$ cat config.mk
export PLATFORM = ihp-sg13g2
export DESIGN_NAME = seg7_reader
export DESIGN_NICKNAME = d
export VERILOG_FILES = /design/src/rtl/seg7_reader.sv
export SDC_FILE = /design/constraint.sdc
export NUM_CORES = 1
export LEC_CHECK = 0
export ABC_AREA = 1
export CAP_MARGIN = 20
export CELL_PAD_IN_SITES_DETAIL_PLACEMENT = 0
export CELL_PAD_IN_SITES_GLOBAL_PLACEMENT = 1
export CORE_MARGIN = 22
export CORE_UTILIZATION = 49
export CTS_CLUSTER_DIAMETER = 50
export DETAILED_ROUTE_END_ITERATION = 8
export DONT_BUFFER_PORTS = 1
export HOLD_SLACK_MARGIN = 0.15
export PLACE_DENSITY = 0.83
export SKIP_LAST_GASP = 1
export SLEW_MARGIN = 10
export SYNTH_ARGS = -nofsm -noshare
export SYNTH_HDL_FRONTEND = slang
export SYNTH_SLANG_ARGS = --single-unit
$ cat constraint.sdc
create_clock -name clk -period 2.52 [get_ports clk]
set_clock_uncertainty 0.15 [all_clocks]
set_input_delay 0.504 -clock clk [delete_from_list [all_inputs] [get_ports clk]]
set_output_delay 0.504 -clock clk [all_outputs]
set_load 0.01 [all_outputs]
$ cat src/rtl/seg7_reader.sv
// Recovers decimal digits from a multiplexed active-low 7-segment bus.
// Capture is 2 sync cycles + STABLE samples after a pattern settles; no backpressure.
module seg7_reader #(
    parameter int DIGITS = 4,
    parameter int STABLE = 4
) (
    input  logic                  clk,
    input  logic                  rst,
    input  logic [6:0]            seg_n,
    input  logic [DIGITS-1:0]     an_n,
    input  logic                  err_clr,
    output logic [4*DIGITS-1:0]   bcd,
    output logic [DIGITS-1:0]     valid,
    output logic [DIGITS-1:0]     err,
    output logic                  upd,
    output logic [2:0]            upd_idx
);

    logic [6:0]        seg_s1, seg_s2, last_seg;
    logic [DIGITS-1:0] an_s1, an_s2, last_an;
    logic [7:0]        run;

    logic [3:0]        nzero;
    logic [2:0]        idx;
    logic              qual, same, capture;
    logic [DIGITS-1:0] sel;
    logic [7:0]        run_nxt;

    logic [3:0]        dec_val;
    logic              dec_legal, dec_blank;

    // Synchronizers idle at all ones: a blank, unselected display.
    always_ff @(posedge clk or posedge rst) begin
        if (rst) begin
            seg_s1 <= '1;
            seg_s2 <= '1;
            an_s1  <= '1;
            an_s2  <= '1;
        end else begin
            seg_s1 <= seg_n;
            seg_s2 <= seg_s1;
            an_s1  <= an_n;
            an_s2  <= an_s1;
        end
    end

    always_comb begin
        nzero = '0;
        idx   = '0;
        for (int i = 0; i < DIGITS; i++) begin
            if (!an_s2[i]) begin
                nzero = nzero + 4'd1;
                idx   = 3'(i);
            end
        end
    end

    assign sel     = ~an_s2;
    assign qual    = (nzero == 4'd1);
    assign same    = qual && (an_s2 == last_an) && (seg_s2 == last_seg);
    // Fires only on the STABLE-1 -> STABLE step, so a held pattern captures once.
    assign capture = same && (run == 8'(STABLE - 1));

    always_comb begin
        run_nxt = run;
        if (!qual)
            run_nxt = '0;
        else if (same)
            run_nxt = (run == 8'(STABLE)) ? run : run + 8'd1;
        else
            run_nxt = 8'd1;
    end

    always_ff @(posedge clk or posedge rst) begin
        if (rst) begin
            run      <= '0;
            last_an  <= '1;
            last_seg <= '1;
        end else begin
            run <= run_nxt;
            if (qual && !same) begin
                last_an  <= an_s2;
                last_seg <= seg_s2;
            end
        end
    end

    // Segment order is bit 6 (middle) down to bit 0 (top), active low.
    always_comb begin
        dec_val   = '0;
        dec_legal = 1'b1;
        dec_blank = 1'b0;
        case (last_seg)
            7'b1000000: dec_val = 4'd0;
            7'b1111001: dec_val = 4'd1;
            7'b0100100: dec_val = 4'd2;
            7'b0110000: dec_val = 4'd3;
            7'b0011001: dec_val = 4'd4;
            7'b0010010: dec_val = 4'd5;
            7'b0000010: dec_val = 4'd6;
            7'b1111000,
            7'b1011000: dec_val = 4'd7;
            7'b0000000: dec_val = 4'd8;
            7'b0010000: dec_val = 4'd9;
            7'b1111111: begin
                dec_legal = 1'b0;
                dec_blank = 1'b1;
            end
            default:    dec_legal = 1'b0;
        endcase
    end

    always_ff @(posedge clk or posedge rst) begin
        if (rst) begin
            bcd     <= '0;
            valid   <= '0;
            err     <= '0;
            upd     <= 1'b0;
            upd_idx <= '0;
        end else begin
            upd <= capture;
            // A coincident error capture overrides the clear for its digit.
            err <= (err_clr ? '0 : err)
                 | ((capture && !dec_legal && !dec_blank) ? sel : '0);
            if (capture) begin
                upd_idx <= idx;
                valid   <= dec_legal ? (valid | sel) : (valid & ~sel);
                for (int i = 0; i < DIGITS; i++) begin
                    if (sel[i] && dec_legal)
                        bcd[4*i +: 4] <= dec_val;
                end
            end
        end
    end

endmodule

==> results by group, run 1 <==
Outcome
  – Status: finished with violations
  – Violated checks: fanout limit

Yosys
  – Top cell type's share of synthesized area: 58.5%
  – Synth top area cells: dfrbpq_1 58%, nand2_1 13%, nand3_1 4.8%
  – Seq/Total Area, Yosys: 58.5%
  – Library cells used by synthesis: 26
  – Leading area contributor after synthesis: dfrbpq_1
  – Syn_nets: 368
  – Avg Inst Size Synth: 16.1 um^2
  – Most common cell in the netlist: nand2_1
  – Syn Inst Count: 354
  – Top_reg_cell synth: dfrbpq_1
  – Mapped Area: 5700 um^2
  – Synth top cells by count: 105 x nand2_1, 68 x dfrbpq_1, 39 x inv_1
  – Synthesis Warnings: 1
  – Number of synthesized register bits: 68

Routing
  – Routed wire length per instance: 22.5 um
  – Number of nets with antenna violations after routing: 0
  – Total iterations of the first detailed-routing run: 4
  – Initial DRC count: 129
  – Via count: 2,351
  – Vias/cell: 5.65
  – Total wire length: 9370 um
  – DR WL Metal3: 4200 um
  – Metal2 Routed Length: 4970 um
  – # DRC: 0
  – Routed Metal4 length: 207 um

Pwr
  – VDD IR max: 3.75 mV
  – Leakage power: 338 nW
  – Power Dens Cells: 383 nW/um^2

Clocking
  – Reg clk slew, reported paths: 0.03 ns
  – Clk sink count: 68
  – Longest Clk Path Bufs: 2
  – Post_cts resized: 0
  – Number of CTS-inserted buffers: 17
  – Post CTS Setup Buffer Count: 0
  – Hold buffers post-CTS: 22
  – H-tree depth: 4
  – CTS root buffer: buf_4
  – TritonCTS clock tree: built
  – Worst-Skew Late Latency: 0.33 ns

Timing
  – Worst slew pin tran: 0.509 ns
  – Final Hold Viols: 0
  – RSZ-0062 raised after global routing: no
  – Pins over their fanout limit: 1
  – FMAX: 0.571 GHz
  – Period utilization: 69.5%
  – Setup-failing EPs final: 0
  – Post-layout minimum cycle time: 1.75 ns
  – Final Max Tran Viols: 0
  – Slew headroom: 79.7%
  – Sum Neg Setup Slack: 0 ns

Global route
  – Global-route wire length before repair: 15,200 um
  – Pin count of the biggest net entering global routing: 17
  – GRT Util Overall: 5.99%
  – Gr ovfl total: 0
  – Initial antenna violation count: 0
  – Vias in the first global route: 2,414

Floorplanning
  – Die X: 152 um
  – # IOs: 42
  – Die Y: 152 um
  – Initial core utilization: 50.1%
  – Tap cells: 0
  – Row cnt: 28
  – Core area: 11,400 um^2
  – Die area: 23,100 um^2

Job
  – Max-cap violations: 0

Worst hold path
  – Hold WC Path Type: reg2reg

Worst setup path
  – Crit path kind: reg2reg
  – Crit-path cells: inv_1 -> nand2_2 -> nand2_1 -> nand2_1 -> nand2_1 -> nor2_1 -> nand3_1 -> nor2b_2 -> buf_1 -> buf_1 -> nand2_2 -> nand2_1 -> nand2_1
  – CP max-delay cell: dfrbpq_1
  – CP Buf/Inv Count: 3
  – Crit path max-delay family: simple AND/OR/NAND/NOR gates
  – Worst setup SP type: flip-flop
  – WP data arrival: 1.82 ns
  – Cell repeated most along the worst path: nand2_1
  – Slowest stage delay, CP: 0.28 ns
  – Critical path fanouts, max: 8
  – CP Capture Type: flip-flop
  – Data required, critical path: 2.59 ns

Layout
  – Nets: 420
  – Fill count: 600
  – Final instance area: 6570 um^2
  – Area Growth Syn to Fin: 15.3%
  – Share of layout cells above drive strength 1: 8.41%
  – N_diodes: 0

Placement
  – Placer congestion estimate: 0.502
  – Port Buffers: 0
  – Area after DPL: 5740 um^2
  – Hpwl dp: 7030 um
==> path summary, 6_finish.rpt <==
| check | from | to | slack (ns) | cells after the start |
|---|---|---|---|---|
| min in group asynchronous | rst | bcd[15] | 0.34 | 1 |
| hold / removal | last_an[1] | last_an[1] | 0.16 | 2 |
| setup / recovery | an_s2[3] | bcd[12] | 0.77 | 13 |
| hold reg to reg | last_an[1] | last_an[1] | 0.16 | 2 |
| setup reg to reg | an_s2[3] | bcd[12] | 0.77 | 13 |
| max in group asynchronous | rst | last_an[0] | 1.42 | 3 |
==> final cells by class <==
cell class	instances	area [um^2]	share of cell area, %
Clock buffer	17	392	5.97
Timing Repair Buffer	40	501	7.62
Inverter	41	227	3.45
Multi-Input combinational cell	237	2050	31.2
Sequential cell	68	3330	50.7
Clock inverter	12	65.3	0.994
Tie cell	1	7.26	0.110
==> power by group <==
| part | internal, mW | total, mW | switching [mW] |
|---|---|---|---|
| Combinational | 0.0746 | 0.185 | 0.110 |
| Sequential | 1.50 | 1.53 | 0.0335 |
| Clock | 0.492 | 0.797 | 0.305 |
==> per-stage QoR <==
stage                     utilization (%)  hold WS [ns]  setup WS (ns)  instances  power, mW
final                                57.7         0.157          0.768        416       2.52
after global routing                 57.7         0.176          0.564        416       2.61
after CTS                            57.6         0.151          0.758        415       2.53
after detailed placement             50.4        0.0342          0.771        364       1.71
after global placement               50.4        0.0341          0.785        364       1.71
after floorplan                         -        0.0336          0.470        354       1.67
==> worst register-to-register path, stage by stage, from the launching register on <==
cell	delay [ns]
dfrbpq_1	0.28
inv_1	0.15
nand2_2	0.06
nand2_1	0.05
nand2_1	0.04
nand2_1	0.07
nor2_1	0.07
nand3_1	0.11
nor2b_2	0.11
buf_1	0.19
buf_1	0.18
nand2_2	0.09
nand2_1	0.05
nand2_1	0.04
==> logic make-up (layout without fill, tap and decap cells) <==
family | Yosys count | count (layout) | synth area share [%]
AND/OR/NAND/NOR | 196 | 196 | 27.4
flip-flops | 68 | 68 | 58.5
buffers and inverters | 48 | 110 | 5.51
AO/OA/AOI/OAI | 25 | 25 | 4.43
XOR/XNOR | 16 | 16 | 4.08
other | 1 | 1 | 0.127
==> routing by layer <==
metal	track usage, %	share of wire, %	vias to the layer above
Metal1	-	-	1275
Metal2	15.0	53	1046
Metal3	9.58	45	30
Metal4	0	2.2	0
Metal5	0	0	-
==> layout by cell type (no fill, tap or decap), drive strengths merged, types with 2 or more instances in the layout <==
cell	Yosys	layout
o21ai	10	10
nor3	9	9
nand2	112	112
inv	41	53
nand3	30	30
a21oi	14	14
nand2b	2	2
and2	3	3
nor2	33	33
xnor2	11	11
xor2	5	5
dlygate4sd3	0	23
buf	7	34
dfrbpq	68	68
nor4	3	3
nor2b	3	3
==> sequential cells by signal (all words and copies together) (netlist names) <==
signal    flops
bcd          16
valid         4
seg_s1        7
an_s2         4
seg_s2        7
upd           1
an_s1         4
last_an       4
last_seg      7
run           8
upd_idx       2
err           4
(Power assumes the default switching activity.)
==> run 2, diff against run 1 <==
Clock period 2.52 ns to 1.64 ns, I/O delays scaled along.
==> results by group, run 2 (same netlist as run 1, synthesis figures left out) <==
Layout
  – Area Growth Syn to Fin: 17.4%
  – Final instance area: 6690 um^2
  – Biggest register: bcd
  – Largest regs: bcd: 16 flops, run: 8 flops
  – Commonest cells after routing, fill and taps aside: 104 x nand2_1, 68 x dfrbpq_1, 49 x inv_1
  – Share of layout cells above drive strength 1: 9.84%
  – Fill count: 628
  – Largest register FFs: 16
  – Nets: 431
  – N_diodes: 0
  – Commonest non-fill, non-tap cell in the layout: nand2_1

Placement
  – Placer congestion estimate: 0.507
  – Port Buffers: 0
  – Pre-CTS WS: 0.0755 ns
  – Hpwl dp: 7140 um
  – Area after DPL: 5800 um^2

Floorplanning
  – Initial core utilization: 50.1%
  – Die Y: 152 um
  – Row cnt: 28
  – Die X: 152 um
  – Tap cells: 0
  – Die area: 23,100 um^2
  – Core area: 11,400 um^2
  – # IOs: 42

Pwr
  – Sw Share: 17.8%
  – Tot Pwr: 3.87 mW
  – Leakage power: 328 nW
  – Int Power: 3.19 mW
  – VDD IR max: 10.3 mV
  – Clk pwr share: 31.5%
  – Switch Pwr: 690 uW
  – Combinational power share: 7.7%
  – Sequential share of power: 60.9%
  – Power Dens Cells: 579 nW/um^2

Clocking
  – TritonCTS clock tree: built
  – Clk sink count: 68
  – Number of CTS-inserted buffers: 17
  – Reg clk slew, reported paths: 0.03 ns
  – Worst-Skew Late Latency: 0.33 ns
  – Longest Clk Path Bufs: 2
  – H-tree depth: 4
  – CTS root buffer: buf_4

Worst setup path
  – Slowest stage delay, CP: 0.30 ns
  – Worst setup SP type: flip-flop
  – Data required, critical path: 1.70 ns
  – CP Buf/Inv Count: 2
  – FF-to-FF Start: an_s2[2]
  – CP Capture Type: flip-flop
  – Crit path kind: reg2reg
  – Critical path fanouts, max: 8
  – Cell repeated most along the worst path: nand2_1
  – Critical path origin: an_s2[2]
  – CP max-delay cell: dfrbpq_1
  – Crit-path cells: inv_2 -> nand2_2 -> nand2_1 -> nand2_1 -> nand2_1 -> nor2_1 -> nand3_1 -> nor2b_2 -> buf_2 -> nand2_2 -> nand2_1 -> nand2_1
  – WP data arrival: 1.61 ns
  – Crit path max-delay family: simple AND/OR/NAND/NOR gates

Timing
  – Final Max Tran Viols: 0
  – Sum Neg Setup Slack: 0 ns
  – Final Hold Viols: 0
  – Worst slew pin tran: 0.298 ns
  – Pins over their fanout limit: 1
  – PnR worst setup slack: 0.0903 ns
  – Setup-failing EPs final: 0
  – FMAX: 0.645 GHz
  – Slew headroom: 88.1%
  – Period utilization: 94.5%
  – Post-layout minimum cycle time: 1.55 ns

Worst hold path
  – Min-delay src: run[7]
  – Hold WC Path Type: reg2reg

Global route
  – Global-route wire length before repair: 15,200 um
  – Pin count of the biggest net entering global routing: 17
  – GRT Util Overall: 5.85%
  – Initial antenna violation count: 0
  – Gr ovfl total: 0
  – Vias in the first global route: 2,430

Routing
  – Initial DRC count: 115
  – Total iterations of the first detailed-routing run: 4
  – Total wire length: 9380 um
  – Routed wire length per instance: 22.0 um
  – Vias/cell: 5.48
  – # DRC: 0
  – Number of nets with antenna violations after routing: 0
  – Via count: 2,342

Outcome
  – Violated checks: fanout limit
  – Status: finished with violations

Job
  – Max-cap violations: 0
[run 2: path summary, 6_finish.rpt]
kind | endpoint | slack [ns] | depth (start not counted)
worst max-delay path | bcd[0] | 0.09 | 12
worst min-delay path | run[7] | 0.16 | 2
worst max register to register | bcd[0] | 0.09 | 12
worst min register to register | run[7] | 0.16 | 2
max in group asynchronous | seg_s2[4] | 0.54 | 4
min in group asynchronous | valid[1] | 0.45 | 2
[run 2: metal layers]
layer   track usage (%)  vias to the layer above  wire, um
Metal2             14.6                     1024      5130
Metal3             9.44                       18      4170
Metal1                -                     1300         -
Metal5                0                        -         0
Metal4                0                        0        82
[run 2: tightest hold or removal path: stages, from the launching register on]
cell	delay (ns)
dfrbpq_1	0.19
nand2b_1	0.05
nand2_1	0.04
[run 2: power groups by stage]
stage	sequential [mW]	clock [mW]	combinational [mW]
finish	2.36	1.22	0.298
global route	2.36	1.32	0.333
CTS	2.36	1.25	0.294
detailed placement	2.38	0	0.259
global placement	2.38	0	0.257
floorplan	2.36	0	0.201
[run 2: cell type report]
cell class | instances | area (um^2) | share of cell area [%]
Multi-Input combinational cell | 237 | 2050 | 30.7
Clock inverter | 12 | 65.3 | 0.977
Clock buffer | 17 | 392 | 5.86
Inverter | 41 | 230 | 3.45
Timing Repair Buffer | 51 | 611 | 9.14
Tie cell | 1 | 7.26 | 0.109
Sequential cell | 68 | 3330 | 49.8
[run 2: per-stage QoR]
step	hold WS, ns	utilization, %	std cells
after CTS	0.160	58.4	422
after global placement	0.0340	50.9	369
after detailed placement	0.0342	50.9	369
final	0.156	58.8	427
after floorplan	0.0336	-	354
after global routing	0.173	58.8	427
[run 2: repair_timing]
item	CTS	global route
setup buffers	0	5
endpoints found under the hold margin	30	0
hold buffers	24	0
setup endpoints to repair	0	26
gates resized for setup	0	2
==> run 3, diff against run 2 <==
Settings changed: ABC_AREA 1 to not set, CORE_UTILIZATION 49 to 51.
==> results by group, run 3 <==
Floorplanning
  – Die area: 21,500 um^2
  – Tap cells: 0
  – Die X: 147 um
  – Row cnt: 26
  – # IOs: 42
  – Initial core utilization: 53.4%
  – Die Y: 147 um
  – Core area: 10,000 um^2

Yosys
  – Synth top area cells: dfrbpq_1 62%, mux2_1 8.8%, xor2_1 4.3%
  – Most common cell in the netlist: dfrbpq_1
  – Leading area contributor after synthesis: dfrbpq_1
  – Mapped Area: 5370 um^2
  – Syn_nets: 261
  – Synthesis Warnings: 1
  – Post-synthesis mux area share: 9.16%
  – Synth top cells by count: 68 x dfrbpq_1, 26 x mux2_1, 18 x inv_1
  – Syn Inst Count: 247
  – Number of synthesized register bits: 68
  – Avg Inst Size Synth: 21.7 um^2
  – XOR/XNOR Fraction of Synth Area: 5.14%
  – Compound-Gate Fraction of Synth Area: 5.27%
  – Main combinational cell family by area after synthesis: simple AND/OR/NAND/NOR gates
  – Top_reg_cell synth: dfrbpq_1
  – Simple logic cell fraction of the synthesized area: 13.6%
  – Seq/Total Area, Yosys: 62.0%
  – Top cell type's share of synthesized area: 62.0%
  – Library cells used by synthesis: 31

Worst setup path
  – CP max-delay cell: or4_2
  – Critical path fanouts, max: 7
  – CP endpoint: bcd[15]
  – Data required, critical path: 1.70 ns
  – Worst reg-to-reg setup slack: 0.10 ns
  – Reg2reg path depth: 8
  – FF-to-FF Start: last_seg[6]
  – CP Capture Type: flip-flop
  – Critical path origin: last_seg[6]
  – Crit path kind: reg2reg
  – Cell count along the critical path: 8
  – Worst setup SP type: flip-flop
  – WP data arrival: 1.60 ns
  – R2R Path End: bcd[15]
  – CP Buf/Inv Count: 3
  – Slowest stage delay, CP: 0.25 ns
  – Crit-path cells: buf_2 -> inv_2 -> or4_2 -> a21oi_1 -> or3_1 -> nand3_1 -> buf_1 -> mux2_1
  – Crit path max-delay family: simple AND/OR/NAND/NOR gates

Pwr
  – Leakage power: 273 nW
  – Int Power: 3.24 mW
  – VDD IR max: 4.46 mV
  – Switch Pwr: 670 uW
  – Power Dens Cells: 611 nW/um^2
  – Sw Share: 17.1%
  – Combinational power share: 8.8%
  – Clk pwr share: 31.0%
  – Sequential share of power: 60.2%
  – Tot Pwr: 3.91 mW

Timing
  – Worst slew pin tran: 0.258 ns
  – Post-layout minimum cycle time: 1.54 ns
  – Final Max Tran Viols: 0
  – Period utilization: 93.8%
  – Worst hold slack: 0.151 ns
  – Sum Neg Setup Slack: 0 ns
  – FMAX: 0.650 GHz
  – PnR worst setup slack: 0.101 ns
  – RSZ-0062 raised after global routing: no
  – Pins over their fanout limit: 1
  – Final Hold Viols: 0
  – Setup-failing EPs final: 0
  – Slew headroom: 89.7%

Placement
  – Area after DPL: 5530 um^2
  – Placer congestion estimate: 0.519
  – Port Buffers: 0
  – Hpwl dp: 6030 um
  – Pre-CTS WS: 0.0744 ns
  – Dpl cells: 276

Layout
  – N_diodes: 0
  – Commonest cells after routing, fill and taps aside: 68 x dfrbpq_1, 35 x buf_1, 27 x inv_1
  – Share of layout cells above drive strength 1: 10.9%
  – Nets: 334
  – Reg area: 3330 um^2
  – Fin util: 63.7%
  – Largest register FFs: 16
  – Final instance area: 6400 um^2
  – Area of the multi-input gates: 1780 um^2
  – Commonest non-fill, non-tap cell in the layout: dfrbpq_1
  – Biggest register: bcd
  – Final Non-Filler Cells: 330
  – Area Growth Syn to Fin: 19.2%
  – Fill count: 472
  – Largest regs: bcd: 16 flops, run: 8 flops

Outcome
  – Status: finished with violations
  – Violated checks: fanout limit

Global route
  – Grt Metal4 use: 0%
  – Pin count of the biggest net entering global routing: 17
  – Global routing usage on Metal2: 14.3%
  – GR peak layer: Metal2
  – Gr ovfl total: 0
  – Initial antenna violation count: 0
  – GRT Util Overall: 5.55%
  – Vias in the first global route: 2,048
  – Global-route wire length before repair: 13,200 um
  – Metal3 Use GR: 8.56%

Routing
  – Total iterations of the first detailed-routing run: 4
  – Vias/cell: 5.67
  – # DRC: 0
  – Total wire length: 8110 um
  – Routed wire length per instance: 24.6 um
  – Via count: 1,871
  – Number of nets with antenna violations after routing: 0
  – Initial DRC count: 44

Clocking
  – Reg clk slew, reported paths: 0.03 ns
  – CTS root buffer: buf_4
  – H-tree depth: 4
  – TritonCTS clock tree: built
  – Worst-Skew Late Latency: 0.33 ns
  – Number of CTS-inserted buffers: 17
  – Longest Clk Path Bufs: 2
  – Clk sink count: 68

Worst hold path
  – Hold WC Path Type: reg2reg

Job
  – Max-cap violations: 0
## run 3: cell count changes after synthesis, sizes merged, moves of 5 or more
cell   before  now
buf         7   12
nor2       33   16
xor2        5   16
nand2     112   13
a21oi      14    9
nand3      30    9
xnor2      11    3
inv        41   18
mux2        0   27
a21o        1   10
## run 3: tightest hold or removal path, cell delays in order (launching register included)
cell and delay [ns]:
dfrbpq_1 0.18, nand2_1 0.04, o21ai_1 0.04
## run 3: power groups by stage
stage	clock network (mW)	registers, mW	logic (mW)
3_3_place_gp	0	2.37	0.298
3_5_place_dp	0	2.38	0.305
4_1_cts	1.23	2.35	0.343
6_report	1.21	2.35	0.345
5_1_grt	1.30	2.36	0.376
2_1_floorplan	0	2.37	0.259
## run 3: how the worst min path moves through the flow
stage	from	to	slack [ns]	cells after the start
floorplan	an_s1[0]	an_s2[0]	0.03	0
global placement	an_s1[0]	an_s2[0]	0.03	0
detailed placement	seg_s1[6]	seg_s2[6]	0.03	0
CTS	last_an[2]	last_an[2]	0.15	2
global route	last_an[2]	last_an[2]	0.16	2
finish	last_an[2]	last_an[2]	0.15	2
## run 3: area by class of cell
cell class | instances | area share, %
tie cells | 1 | 0.113
multi-input cells | 148 | 27.8
repair buffers | 66 | 11.3
inverters | 18 | 1.62
clock inverters | 12 | 1.02
flip-flops and latches | 68 | 52.1
clock buffers | 17 | 6.12
## run 3: timing repair
item / in CTS / in global routing
resized for setup: 0 / 3
setup buffers: 0 / 1
hold buffers: 24 / 0
endpoints found under the setup margin: 0 / 24
endpoints found under the hold margin: 29 / 0
## run 3: per-layer routing
layer   share of wire, %  wire, um
Metal2                56      4570
Metal4              0.38        31
Metal5                 0         0
Metal3                43      3510
## run 3: logic make-up after synthesis
| kind of cell | count (synthesis) |
|---|---|
| AND/OR/NAND/NOR | 76 |
| flip-flops | 68 |
| buffers and inverters | 30 |
| multiplexers | 27 |
| AO/OA/AOI/OAI | 26 |
| XOR/XNOR | 19 |
| other | 1 |
